**src/rtl/tetris_pkg.sv**
```systemverilog
// tetris_pkg: shared board geometry, cell/colour types and renderer control states
package tetris_pkg;
  localparam int BOARD_W = 12;
  localparam int BOARD_H = 19;
  typedef logic [3:0] color_t;
  typedef logic [5:0] col_t;
  typedef logic [6:0] row_t;
  localparam color_t BORDER_IDX = 4'd15;
  localparam color_t EMPTY_IDX = 4'd0;
  typedef enum logic [1:0] {S_IDLE, S_COMMIT, S_CLEAR} state_t;
endpackage

```
**src/rtl/board_renderer_if.sv**
```systemverilog
// board_renderer_if: piece inputs, scan position, commit/clear handshake and pixel output
interface board_renderer_if;
  import tetris_pkg::*;
  logic frame_clk;
  logic [9:0] DrawX, DrawY;
  col_t blockX1Pos, blockX2Pos, blockX3Pos, blockX4Pos;
  row_t blockY1Pos, blockY2Pos, blockY3Pos, blockY4Pos;
  color_t blockColor;
  logic lock_valid, lock_ready, clear_all;
  color_t pixel_color;
  modport master (
    output frame_clk, DrawX, DrawY, blockX1Pos, blockX2Pos, blockX3Pos, blockX4Pos,
    output blockY1Pos, blockY2Pos, blockY3Pos, blockY4Pos, blockColor, lock_valid, clear_all,
    input lock_ready, pixel_color
  );
  modport slave (
    input frame_clk, DrawX, DrawY, blockX1Pos, blockX2Pos, blockX3Pos, blockX4Pos,
    input blockY1Pos, blockY2Pos, blockY3Pos, blockY4Pos, blockColor, lock_valid, clear_all,
    output lock_ready, pixel_color
  );
endinterface

```
**src/rtl/cell_color_ram.sv**
```systemverilog
// cell_color_ram: settled-cell colour store, 1R1W, registered read returns pre-write data
module cell_color_ram import tetris_pkg::*; #(
  parameter int W = 12,
  parameter int H = 19
) (
  input  logic   clk,
  input  logic   rst_n,
  input  logic   i_we,
  input  logic   i_clr,
  input  row_t   i_wrow,
  input  col_t   i_wcol,
  input  color_t i_wdata,
  input  row_t   i_rrow,
  input  col_t   i_rcol,
  output color_t o_rdata
);
  localparam int AW = $clog2(W * H);
  color_t r_mem [W*H];
  logic [AW-1:0] w_waddr, w_raddr;
  assign w_waddr = AW'(i_wrow * W + i_wcol);
  assign w_raddr = AW'(i_rrow * W + i_rcol);
  // i_clr turns the write into a whole-row wipe at i_wrow
  always_ff @(posedge clk or negedge rst_n) begin
    if (!rst_n) begin
      o_rdata <= '0;
      for (int a = 0; a < W * H; a++) r_mem[AW'(a)] <= '0;
    end else begin
      o_rdata <= r_mem[w_raddr];
      if (i_we && i_clr) begin
        for (int c = 0; c < W; c++) r_mem[AW'(i_wrow * W + c)] <= '0;
      end else if (i_we) begin
        r_mem[w_waddr] <= i_wdata;
      end
    end
  end
endmodule

```
**src/rtl/board_renderer.sv**
```systemverilog
// board_renderer: locked-cell store with commit/clear walker and 2-cycle pixel classifier
module board_renderer #(
  parameter int BOARD_W    = 12,
  parameter int BOARD_H    = 19,
  parameter int CELL_SHIFT = 4,
  parameter int ORIGIN_X   = 224,
  parameter int ORIGIN_Y   = 32,
  parameter int BORDER_IDX = 15
) (
  input logic Clk,
  input logic Reset_n,
  board_renderer_if.slave bus
);
  import tetris_pkg::*;
  localparam logic signed [10:0] L_W = 11'(BOARD_W);
  localparam logic signed [10:0] L_H = 11'(BOARD_H);
  localparam logic signed [10:0] L_M1 = -11'sd1;
  localparam row_t LAST_ROW = row_t'(BOARD_H - 1);
  logic r_f1, r_f2, r_f3;
  col_t r_sx [4];
  row_t r_sy [4];
  color_t r_sc;
  col_t w_lx [4];
  row_t w_ly [4];
  state_t r_st, w_nx;
  logic [1:0] r_idx;
  row_t r_row;
  col_t r_cx [4];
  row_t r_cy [4];
  color_t r_cc;
  logic w_we, w_clr;
  row_t w_wrow, w_rrow;
  col_t w_wcol, w_rcol;
  logic signed [10:0] w_rx, w_ry, w_col, w_row;
  logic w_in, w_bd, w_hit;
  logic r_in1, r_bd1, r_hit1;
  color_t r_hc1, w_rdata;
  assign w_lx = '{bus.blockX1Pos, bus.blockX2Pos, bus.blockX3Pos, bus.blockX4Pos};
  assign w_ly = '{bus.blockY1Pos, bus.blockY2Pos, bus.blockY3Pos, bus.blockY4Pos};
  // shadow piece only changes on a synchronised frame_clk rising edge
  always_ff @(posedge Clk or negedge Reset_n) begin
    if (!Reset_n) begin
      {r_f1, r_f2, r_f3} <= '0;
      r_sc <= '0;
      for (int i = 0; i < 4; i++) begin
        r_sx[i] <= '0;
        r_sy[i] <= '0;
      end
    end else begin
      r_f1 <= bus.frame_clk;
      r_f2 <= r_f1;
      r_f3 <= r_f2;
      if (r_f2 && !r_f3) begin
        r_sx <= w_lx;
        r_sy <= w_ly;
        r_sc <= bus.blockColor;
      end
    end
  end
  always_ff @(posedge Clk or negedge Reset_n) begin
    if (!Reset_n) begin
      r_st <= S_IDLE;
      r_idx <= '0;
      r_row <= '0;
      r_cc <= '0;
      for (int i = 0; i < 4; i++) begin
        r_cx[i] <= '0;
        r_cy[i] <= '0;
      end
    end else begin
      r_st <= w_nx;
      r_idx <= r_st == S_COMMIT ? r_idx + 2'd1 : 2'd0;
      r_row <= r_st == S_CLEAR ? r_row + 7'd1 : 7'd0;
      if (r_st == S_IDLE && bus.lock_valid && !bus.clear_all) begin
        r_cx <= w_lx;
        r_cy <= w_ly;
        r_cc <= bus.blockColor;
      end
    end
  end
  always_comb begin
    w_nx = r_st;
    w_we = 1'b0;
    w_clr = 1'b0;
    w_wrow = r_cy[r_idx];
    w_wcol = r_cx[r_idx];
    unique case (r_st)
      S_IDLE: w_nx = bus.clear_all ? S_CLEAR : bus.lock_valid ? S_COMMIT : S_IDLE;
      S_COMMIT: begin
        w_we = r_cx[r_idx] < col_t'(BOARD_W) && r_cy[r_idx] < row_t'(BOARD_H);
        w_nx = r_idx == 2'd3 ? S_IDLE : S_COMMIT;
      end
      S_CLEAR: begin
        w_we = 1'b1;
        w_clr = 1'b1;
        w_wrow = r_row;
        w_nx = r_row == LAST_ROW ? S_IDLE : S_CLEAR;
      end
      default: w_nx = S_IDLE;
    endcase
  end
  assign bus.lock_ready = r_st == S_IDLE;
  assign w_rx = signed'({1'b0, bus.DrawX}) - signed'(11'(ORIGIN_X));
  assign w_ry = signed'({1'b0, bus.DrawY}) - signed'(11'(ORIGIN_Y));
  assign w_col = w_rx >>> CELL_SHIFT;
  assign w_row = w_ry >>> CELL_SHIFT;
  assign w_in = !w_col[10] && w_col < L_W && !w_row[10] && w_row < L_H;
  assign w_bd = !w_in && w_col >= L_M1 && w_col <= L_W && w_row >= L_M1 && w_row <= L_H;
  assign w_rrow = w_in ? w_row[6:0] : '0;
  assign w_rcol = w_in ? w_col[5:0] : '0;
  always_comb begin
    w_hit = 1'b0;
    for (int i = 0; i < 4; i++) w_hit = w_hit | ({5'b0, r_sx[i]} == w_col && {4'b0, r_sy[i]} == w_row);
  end
  cell_color_ram #(.W(BOARD_W), .H(BOARD_H)) u_ram (
    .clk(Clk), .rst_n(Reset_n), .i_we(w_we), .i_clr(w_clr), .i_wrow(w_wrow), .i_wcol(w_wcol),
    .i_wdata(r_cc), .i_rrow(w_rrow), .i_rcol(w_rcol), .o_rdata(w_rdata)
  );
  // stage 1 registers classification; stage 2 merges with the memory read
  always_ff @(posedge Clk or negedge Reset_n) begin
    if (!Reset_n) begin
      {r_in1, r_bd1, r_hit1} <= '0;
      r_hc1 <= '0;
      bus.pixel_color <= '0;
    end else begin
      r_in1 <= w_in;
      r_bd1 <= w_bd;
      r_hit1 <= w_hit;
      r_hc1 <= r_sc;
      bus.pixel_color <= r_in1 ? (r_hit1 ? r_hc1 : w_rdata) : r_bd1 ? color_t'(BORDER_IDX) : EMPTY_IDX;
    end
  end
endmodule

```
**src/flat_wrapper.sv**
```systemverilog
// flat-port wrapper written by rule: the top's interface ports become plain ports
module board_renderer_flat import tetris_pkg::*;
#(
  parameter int BOARD_W    = 12,
  parameter int BOARD_H    = 19,
  parameter int CELL_SHIFT = 4,
  parameter int ORIGIN_X   = 224,
  parameter int ORIGIN_Y   = 32,
  parameter int BORDER_IDX = 15
)
  (Clk, Reset_n, bus_frame_clk, bus_DrawX, bus_DrawY, bus_blockX1Pos, bus_blockX2Pos, bus_blockX3Pos, bus_blockX4Pos, bus_blockY1Pos, bus_blockY2Pos, bus_blockY3Pos, bus_blockY4Pos, bus_blockColor, bus_lock_valid, bus_clear_all, bus_lock_ready, bus_pixel_color);
  board_renderer_if bus_i ();
  input logic Clk;
  input logic Reset_n;
  input wire logic [$bits(bus_i.frame_clk)-1:0] bus_frame_clk;
  input wire logic [$bits(bus_i.DrawX)-1:0] bus_DrawX;
  input wire logic [$bits(bus_i.DrawY)-1:0] bus_DrawY;
  input wire logic [$bits(bus_i.blockX1Pos)-1:0] bus_blockX1Pos;
  input wire logic [$bits(bus_i.blockX2Pos)-1:0] bus_blockX2Pos;
  input wire logic [$bits(bus_i.blockX3Pos)-1:0] bus_blockX3Pos;
  input wire logic [$bits(bus_i.blockX4Pos)-1:0] bus_blockX4Pos;
  input wire logic [$bits(bus_i.blockY1Pos)-1:0] bus_blockY1Pos;
  input wire logic [$bits(bus_i.blockY2Pos)-1:0] bus_blockY2Pos;
  input wire logic [$bits(bus_i.blockY3Pos)-1:0] bus_blockY3Pos;
  input wire logic [$bits(bus_i.blockY4Pos)-1:0] bus_blockY4Pos;
  input wire logic [$bits(bus_i.blockColor)-1:0] bus_blockColor;
  input wire logic [$bits(bus_i.lock_valid)-1:0] bus_lock_valid;
  input wire logic [$bits(bus_i.clear_all)-1:0] bus_clear_all;
  output wire logic [$bits(bus_i.lock_ready)-1:0] bus_lock_ready;
  output wire logic [$bits(bus_i.pixel_color)-1:0] bus_pixel_color;
  assign bus_i.frame_clk = bus_frame_clk;
  assign bus_i.DrawX = bus_DrawX;
  assign bus_i.DrawY = bus_DrawY;
  assign bus_i.blockX1Pos = bus_blockX1Pos;
  assign bus_i.blockX2Pos = bus_blockX2Pos;
  assign bus_i.blockX3Pos = bus_blockX3Pos;
  assign bus_i.blockX4Pos = bus_blockX4Pos;
  assign bus_i.blockY1Pos = bus_blockY1Pos;
  assign bus_i.blockY2Pos = bus_blockY2Pos;
  assign bus_i.blockY3Pos = bus_blockY3Pos;
  assign bus_i.blockY4Pos = bus_blockY4Pos;
  assign bus_i.blockColor = bus_blockColor;
  assign bus_i.lock_valid = bus_lock_valid;
  assign bus_i.clear_all = bus_clear_all;
  assign bus_lock_ready = bus_i.lock_ready;
  assign bus_pixel_color = bus_i.pixel_color;
  board_renderer #(.BOARD_W(BOARD_W), .BOARD_H(BOARD_H), .CELL_SHIFT(CELL_SHIFT), .ORIGIN_X(ORIGIN_X), .ORIGIN_Y(ORIGIN_Y), .BORDER_IDX(BORDER_IDX)) u_core (.Clk(Clk), .Reset_n(Reset_n), .bus(bus_i));
endmodule
```
**config.mk**
```make
export PLATFORM = asap7
export DESIGN_NAME = board_renderer_flat
export DESIGN_NICKNAME = d
export VERILOG_FILES = /design/src/rtl/tetris_pkg.sv /design/src/rtl/board_renderer_if.sv /design/src/rtl/cell_color_ram.sv /design/src/rtl/board_renderer.sv /design/src/flat_wrapper.sv
export SDC_FILE = /design/constraint.sdc
export NUM_CORES = 2
export LEC_CHECK = 0
export BUFFER_PORTS_ARGS = -buffer_cell BUFx2_ASAP7_75t_R
export CAP_MARGIN = 20
export CORE_ASPECT_RATIO = 1.1
export CORE_MARGIN = 3
export CORE_UTILIZATION = 35
export CORNER = TC
export CTS_BUF_LIST = BUFx8_ASAP7_75t_R
export CTS_CLUSTER_SIZE = 12
export DETAILED_ROUTE_END_ITERATION = 6
export GPL_TIMING_DRIVEN = 0
export PLACE_DENSITY = 0.51
export SLEW_MARGIN = 20
export SYNTH_ARGS = -nofsm -noshare
export SYNTH_HDL_FRONTEND = slang
export SYNTH_SLANG_ARGS = --single-unit
```
**constraint.sdc**
```tcl
# times in ps, capacitances in fF
create_clock -name Clk -period 1322 [get_ports Clk]
set_input_delay 264.4 -clock Clk [delete_from_list [all_inputs] [get_ports Clk]]
set_output_delay 264.4 -clock Clk [all_outputs]
set_load 0.5 [all_outputs]
```
; ---- Word level (Yosys, flattened, before mapping)
; Index checks and enable logic that the tools add are counted.
[classes]
n_addsub = 17
mux = 53
n_eq_ne = 12
n_mul = 2
bitwise = 42
magnitude_cmp = 36
reduce_logical = 37
[op_table]
columns = operator, count
row1 = 912-bit AND, 12
row2 = 912-bit inverter, 12
row3 = 912-bit two-way mux, 2
row4 = 912-bit bitwise mux, 1
row5 = 4-bit demux with 8-bit select, 13
row6 = 9-bit >= comparator (second input constant), 14
row7 = 8-bit inverter with 9-bit output, 14
row8 = 9-bit by 1-bit < comparator with 1-bit output (second input constant), 13
row9 = 4-bit two-way mux, 18
row10 = 6-bit by 11-bit == test with 1-bit output, 4
row11 = 7-bit by 11-bit == test with 1-bit output, 4
row12 = 7-bit two-way mux, 5
row13 = 8-bit by 3-bit adder with 8-bit output (second input constant), 4
row14 = 8-bit by 4-bit adder with 8-bit output (second input constant), 4
row15 = 4-bit binary-select mux with 8-bit select, 1
row16 = 1-bit logical AND, 29
row17 = 6-bit two-way mux, 3
row18 = 8-bit by 2-bit adder with 8-bit output (second input constant), 2
row19 = 8-bit by 6-bit adder with 8-bit output, 2
row20 = 7-bit binary-select mux with 2-bit select, 1
row21 = 7-bit by 1-bit >= comparator with 1-bit output (second input constant), 2
row22 = 7-bit by 5-bit < comparator with 1-bit output (second input constant), 2
row23 = 7-bit by 2-bit multiplier with 6-bit output (second input constant), 2
row24 = 6-bit binary-select mux with 2-bit select, 1
row25 = other kinds (23), 34
[word_totals]
output_inout_bits = 5
ff_bits = 1053
elab_cells = 457
in_bits = 81

; ---- Depth between registers and ports, before layout
[logic_depth]
ltp_word = 25
ltp_mapped = 21
ltp_nobuf = 15

; ---- Hierarchy
; A second synthesis with hierarchy kept.
[unflattened]
cells_unflattened = 6133
area_unflattened_um2 = 834.049
[by_module_without_submodules]
columns = mod, instances, seq_area_each_um2, cells_each, area_each_um2
row1 = cell_color_ram, 1, 312.245, 5435, 729.831
row2 = board_renderer, 1, 51.934, 698, 104.218

; ---- Least setup slack after synthesis
; OpenSTA, ideal clock, no wires.
[synth_path]
kind = input to register
start = input bus_DrawY[7]
end = register u_core.u_ram.o_rdata[2]
cell_stages = 17
arrival_time_ps = 836.1
path_slack_ps = 466.9
cell_sequence = BUFx2 > NOR3x1 > AOI221x1 > NAND2x1 > BUFx2 > OR3x1 > FAx1 > BUFx2 > OR4x1 > BUFx2 > BUFx2 > BUFx2 > OA33x2 > AO21x1 > OA211x2 > AOI211x1 > OA31x2
[synth_between]
elab_chain_len = 11
[synth_rtl]
columns = element, line
row1 = start: declaration, flat_wrapper.sv:17  ; input wire logic [$bits(bus_i.DrawY)-1:0] bus_DrawY;
row2 = 10-bit by 6-bit subtractor with 11-bit output *, board_renderer.sv:104  ; assign w_ry = signed'({1'b0, bus.DrawY}) - signed'(11'(ORIGIN_Y));
row3 = "parallel branches: the longest is 5 deep, another holds 7-bit by 6-bit < comparator with 1-bit output", --
row4 = 8-bit by 6-bit adder with 8-bit output *, cell_color_ram.sv:21  ; assign w_raddr = AW'(i_rrow * W + i_rcol);
row5 = 8-bit inverter with 9-bit output (not written as such) *, cell_color_ram.sv:28  ; o_rdata <= r_mem[w_raddr];
row6 = 4-bit binary-select mux with 8-bit select *, cell_color_ram.sv:28
row7 = 4-bit two-way mux (not written as such) * (2 in a row), cell_color_ram.sv:28
row8 = end signal: assignment, cell_color_ram.sv:28
row9 = end: declaration, cell_color_ram.sv:15  ; output color_t o_rdata
; Every way passes the cells marked *. The select of a mux whose other input is x is not followed.
; A chain may end at the register's enable or synchronous reset.

; ---- Worst setup path in the final report
[layout_path]
start = input bus_DrawX[5]
end = register u_core.u_ram.o_rdata[2]
[layout_between]
elab_chain_len = 12
[layout_rtl]
columns = element, line
row1 = start: declaration, flat_wrapper.sv:16  ; input wire logic [$bits(bus_i.DrawX)-1:0] bus_DrawX;
row2 = 10-bit by 8-bit subtractor with 11-bit output *, board_renderer.sv:103  ; assign w_rx = signed'({1'b0, bus.DrawX}) - signed'(11'(ORIGIN_X));
row3 = 7-bit by 5-bit < comparator with 1-bit output or 1-bit logical NOT (tied branches), board_renderer.sv:107  ; assign w_in = !w_col[10] && w_col < L_W && !w_row[10] && w_row < L_H;
row4 = 1-bit logical AND (3 in a row), board_renderer.sv:107
row5 = 7-bit two-way mux, board_renderer.sv:109  ; assign w_rrow = w_in ? w_row[6:0] : '0;
row6 = 7-bit by 2-bit multiplier with 6-bit output, cell_color_ram.sv:21
row7 = 8-bit by 6-bit adder with 8-bit output *, cell_color_ram.sv:21
row8 = 8-bit inverter with 9-bit output (not written as such) *, cell_color_ram.sv:28
row9 = 4-bit binary-select mux with 8-bit select *, cell_color_ram.sv:28
row10 = 4-bit two-way mux (not written as such) * (2 in a row), cell_color_ram.sv:28
; Mark *: on every way between the ends. The rest lies on a longest branch, timed or not. The select of a mux whose other input is x is not followed.

==> flow_summary.ini <==
[run_status]
status = complete, no violations

[setup_path]
timing.critical_path.from = bus_DrawX[5]
reg2reg_from = u_core.r_idx[1]
cp.depth = 17
cpPeakStageDelay_ps = 83
cp_cell_sequence = BUFx2 > OR2x2 > AO221x1 > BUFx2 > BUFx2 > OR3x1 > FAx1 > BUFx2 > OR4x1 > BUFx2 > BUFx2 > BUFx2 > OA211x2 > OA211x2 > AO221x1 > NAND3x1 > OA31x2
crit_type = in -> reg
worstPathArrival_ps = 1119
end_kind = flop
critPathBufInv = 7
reg2reg_depth = 18
crit_top_cell = BUFx2
critPathLaunchType = input port
cp_slowest_cell = FAx1
required_ps = 1416
critPathMaxFanout = 10
cp_top_family = buffers and inverters

[synth]
ys_top_cells_by_count = 682 x AO21x1, 669 x INVx1, 653 x DFFASRHQNx1
ys_seq_area_frac = 0.428
synth_comb_area_leader = compound AO/OA/AOI/OAI gates
synth_area_leaders = DFFASRHQNx1 29%, DFFHQNx1 14%, AO32x1 7.3%, AO21x1 7.0%, BUFx2 5.0%
ys_seq_elements = 1053
ys.flop_type = DFFASRHQNx1
synthAdderAreaFrac = 0.000720
synth_top_area_share = 0.291
synth_compound_area_frac = 0.314
synth.most_common_cell = AO21x1
synthCells = 6187
synth_xor_area_frac = 0.0142
syn_area_um2 = 850
syn_area_per_cell_um2 = 0.137
synth-simple-area-share = 0.154
async_reset_ff_frac = 0.620
ys_warn_count = 2
synth_cell_types = 50
synth_top_area_cell = DFFASRHQNx1

[clocking]
ctsHoldBuffers = 0
clk_pin_slew_ps = 14
cts_buffers = 143
cts_buffer_depth = 4
insertion_delay_ps = 130
clockRootBuffer = BUFx8
htreeDepth = 4
cts_resized = 0
tritoncts = done
cts.sinks = 1053
cts_setup_buffers = 0

[place]
dp_slack_ps = 201
gp_congestion = 0.759
dpl-instance-area_um2 = 902
port_buffers = 72
dp_hpwl_mm = 35.2

[detailed_routing]
avgRoutedWirePerCell_um = 6.11
drt-total-wl_mm = 46.6
vias_per_cell = 10.4
ant_nets = 0
route.detailed.drc = 0
drtIter0Drc = 2744
vias = 79400
drt_pass1_iterations = 7

[cells_and_area]
drive_gt1_frac = 0.253
final_core_util = 0.388
num-nets-final = 7149
syn2layout_area_growth_pct = 9.94
stdcell_area_um2 = 935
n_antenna_cell = 0

[power]
cellLeakagePower_nw = 736
pwr-share-comb = 0.613
pwr-share-clk = 0.175
p_int_mw = 2.07
power_mw = 4.70
power.switching_mw = 2.63
swShare = 0.560
powerDensity_nw_per_um2 = 5030
seqPwrFrac = 0.213
max-vdd-ir-drop_mv = 5.82

[timing]
finalHoldViolCount = 0
max_freq_mhz = 975
fin_crit_ps = 1025
clock_skew_ps = 11.3
slew_headroom = 0.347
fin_ws_ps = 297
holdWs_ps = 48.4
tightest_slew_ps = 209
drv_slew = 0
rsz0062_at_grt = no
finalSetupViolations = 0
min_period_over_period = 0.776

[die]
die_y_um = 57.7
io_pins = 86
num_rows = 190
die_area_um2 = 3060
die_x_um = 53.0
core-area_um2 = 2410
start_util = 0.353

[flow_run]
maxCapViolations = 0

[grt]
grt_pass1_wl_mm = 57.9
grt_busiest_layer = M3
grt_pass1_vias = 62600
grtUsageTotal = 0.173
grtUsagem4 = 0.121
grt_max_degree = 80
use_m3 = 0.334
overflow = 0
use_m2 = 0.316

[hold_path]
min-delay-start = u_core.r_f1
hold_path_class = reg -> reg
worstHoldPathCells = 1
layout by cell type, fill, tap and decap left out, types with 7 or more instances in the layout:
master,Yosys,layout
NAND3x1,12,12
OAI21x1,136,136
NOR3x1,7,7
OA33x2,18,18
XOR2x2,31,31
XNOR2x2,44,44
BUFx24,0,9
AO221x1,167,167
NAND2x1,162,162
BUFx3,22,22
OA211x2,217,217
AOI211x1,17,17
INVx2,4,22
DFFHQNx1,400,400
AND4x1,76,76
NOR2x1,163,163
AO222x2,22,22
OA21x2,181,181
AND2x2,301,301
BUFx8,0,170
OAI22x1,228,228
BUFx2,579,650
AOI21x1,46,46
AND5x1,18,18
AO32x1,530,530
INVx1,669,706
AO22x1,20,20
OR4x1,62,62
AOI221x1,10,10
OA22x2,17,17
OA31x2,7,7
DFFASRHQNx1,653,653
TIEHIx1,1,653
OR2x2,55,55
OR3x1,265,265
AO21x1,682,682
AND3x1,320,320
through the flow:
stage | setup TNS [ps] | instances
after floorplan | 0 | 6839
after global placement | -508056 | 7387
after detailed placement | 0 | 7396
after CTS | 0 | 7627
after global routing | 0 | 7627
final | 0 | 7627
metal layers:
layer  vias to the layer above  routed length, um  part of all wire
M7                           -                  3          0.000064
M6                           2                165            0.0035
M5                         122               3840             0.082
M4                        1649               8730              0.19
M3                        9129              21100              0.45
M2                       44700              12800              0.28
M1                       23800                  -                 -
registers in the layout (all words and copies together) (netlist names):
signal	flops
u_core.r_sx	24
u_core.r_sc	4
u_core.r_f3	1
u_core.r_cy	28
u_core.r_cc	4
u_core.r_bd1	1
u_core.r_idx	2
u_core.r_sy	28
u_core.r_cx	24
u_core.r_hc1	4
u_core.bus.pixel_color	4
u_core.r_st	2
u_core.u_ram.o_rdata	4
u_core.r_row	7
u_core.r_f2	1
u_core.r_in1	1
u_core.r_f1	1
u_core.u_ram.r_mem	912
u_core.r_hit1	1
path summary, 6_finish.rpt:
check                                     endpoint  slack, ps
min in group asynchronous  u_core.u_ram.r_mem[825]        150
max reg2reg                u_core.u_ram.r_mem[802]        414
max                        u_core.u_ram.o_rdata[2]        297
max in group asynchronous          u_core.r_row[4]        731
min reg2reg                            u_core.r_f2         48
min                                    u_core.r_f2         48
layout make-up:
| cell class | instances | area [um^2] |
|---|---|---|
| Multi-Input combinational cell | 3848 | 411 |
| Timing Repair Buffer | 81 | 9.29 |
| Tie cell | 653 | 28.6 |
| Buffer | 612 | 45.6 |
| Sequential cell | 1053 | 364 |
| Fill cell | 12100 | 1470 |
| Tap cell | 476 | 13.9 |
| Clock buffer | 169 | 29.6 |
| Clock inverter | 62 | 3.22 |
| Inverter | 673 | 29.5 |
power groups by stage:
stage	clock network (mW)	logic [mW]	registers (mW)
3_3_place_gp	0	2.67	1.02
5_1_grt	0.847	2.80	1.00
4_1_cts	0.811	2.69	0.999
3_5_place_dp	0	2.68	1.02
6_report	0.822	2.88	1.00
2_1_floorplan	0	1.84	0.999
logic make-up after synthesis:
family	count (synthesis)
other cells	1
compound gates	2321
simple gates	1449
flops	1053
fa+ha+maj	3
buf+inv	1285
xor+xnor	75
worst register-to-register path, delay by kind of cell (launching register included):
family | cells | stage delay [ps]
flip-flops | 1 | 60
adder cells (fa/ha/maj) | 2 | 188
AND/OR/NAND/NOR | 2 | 65
AO/OA/AOI/OAI | 5 | 171
buffers and inverters | 9 | 413
(Power assumes the default switching activity.)
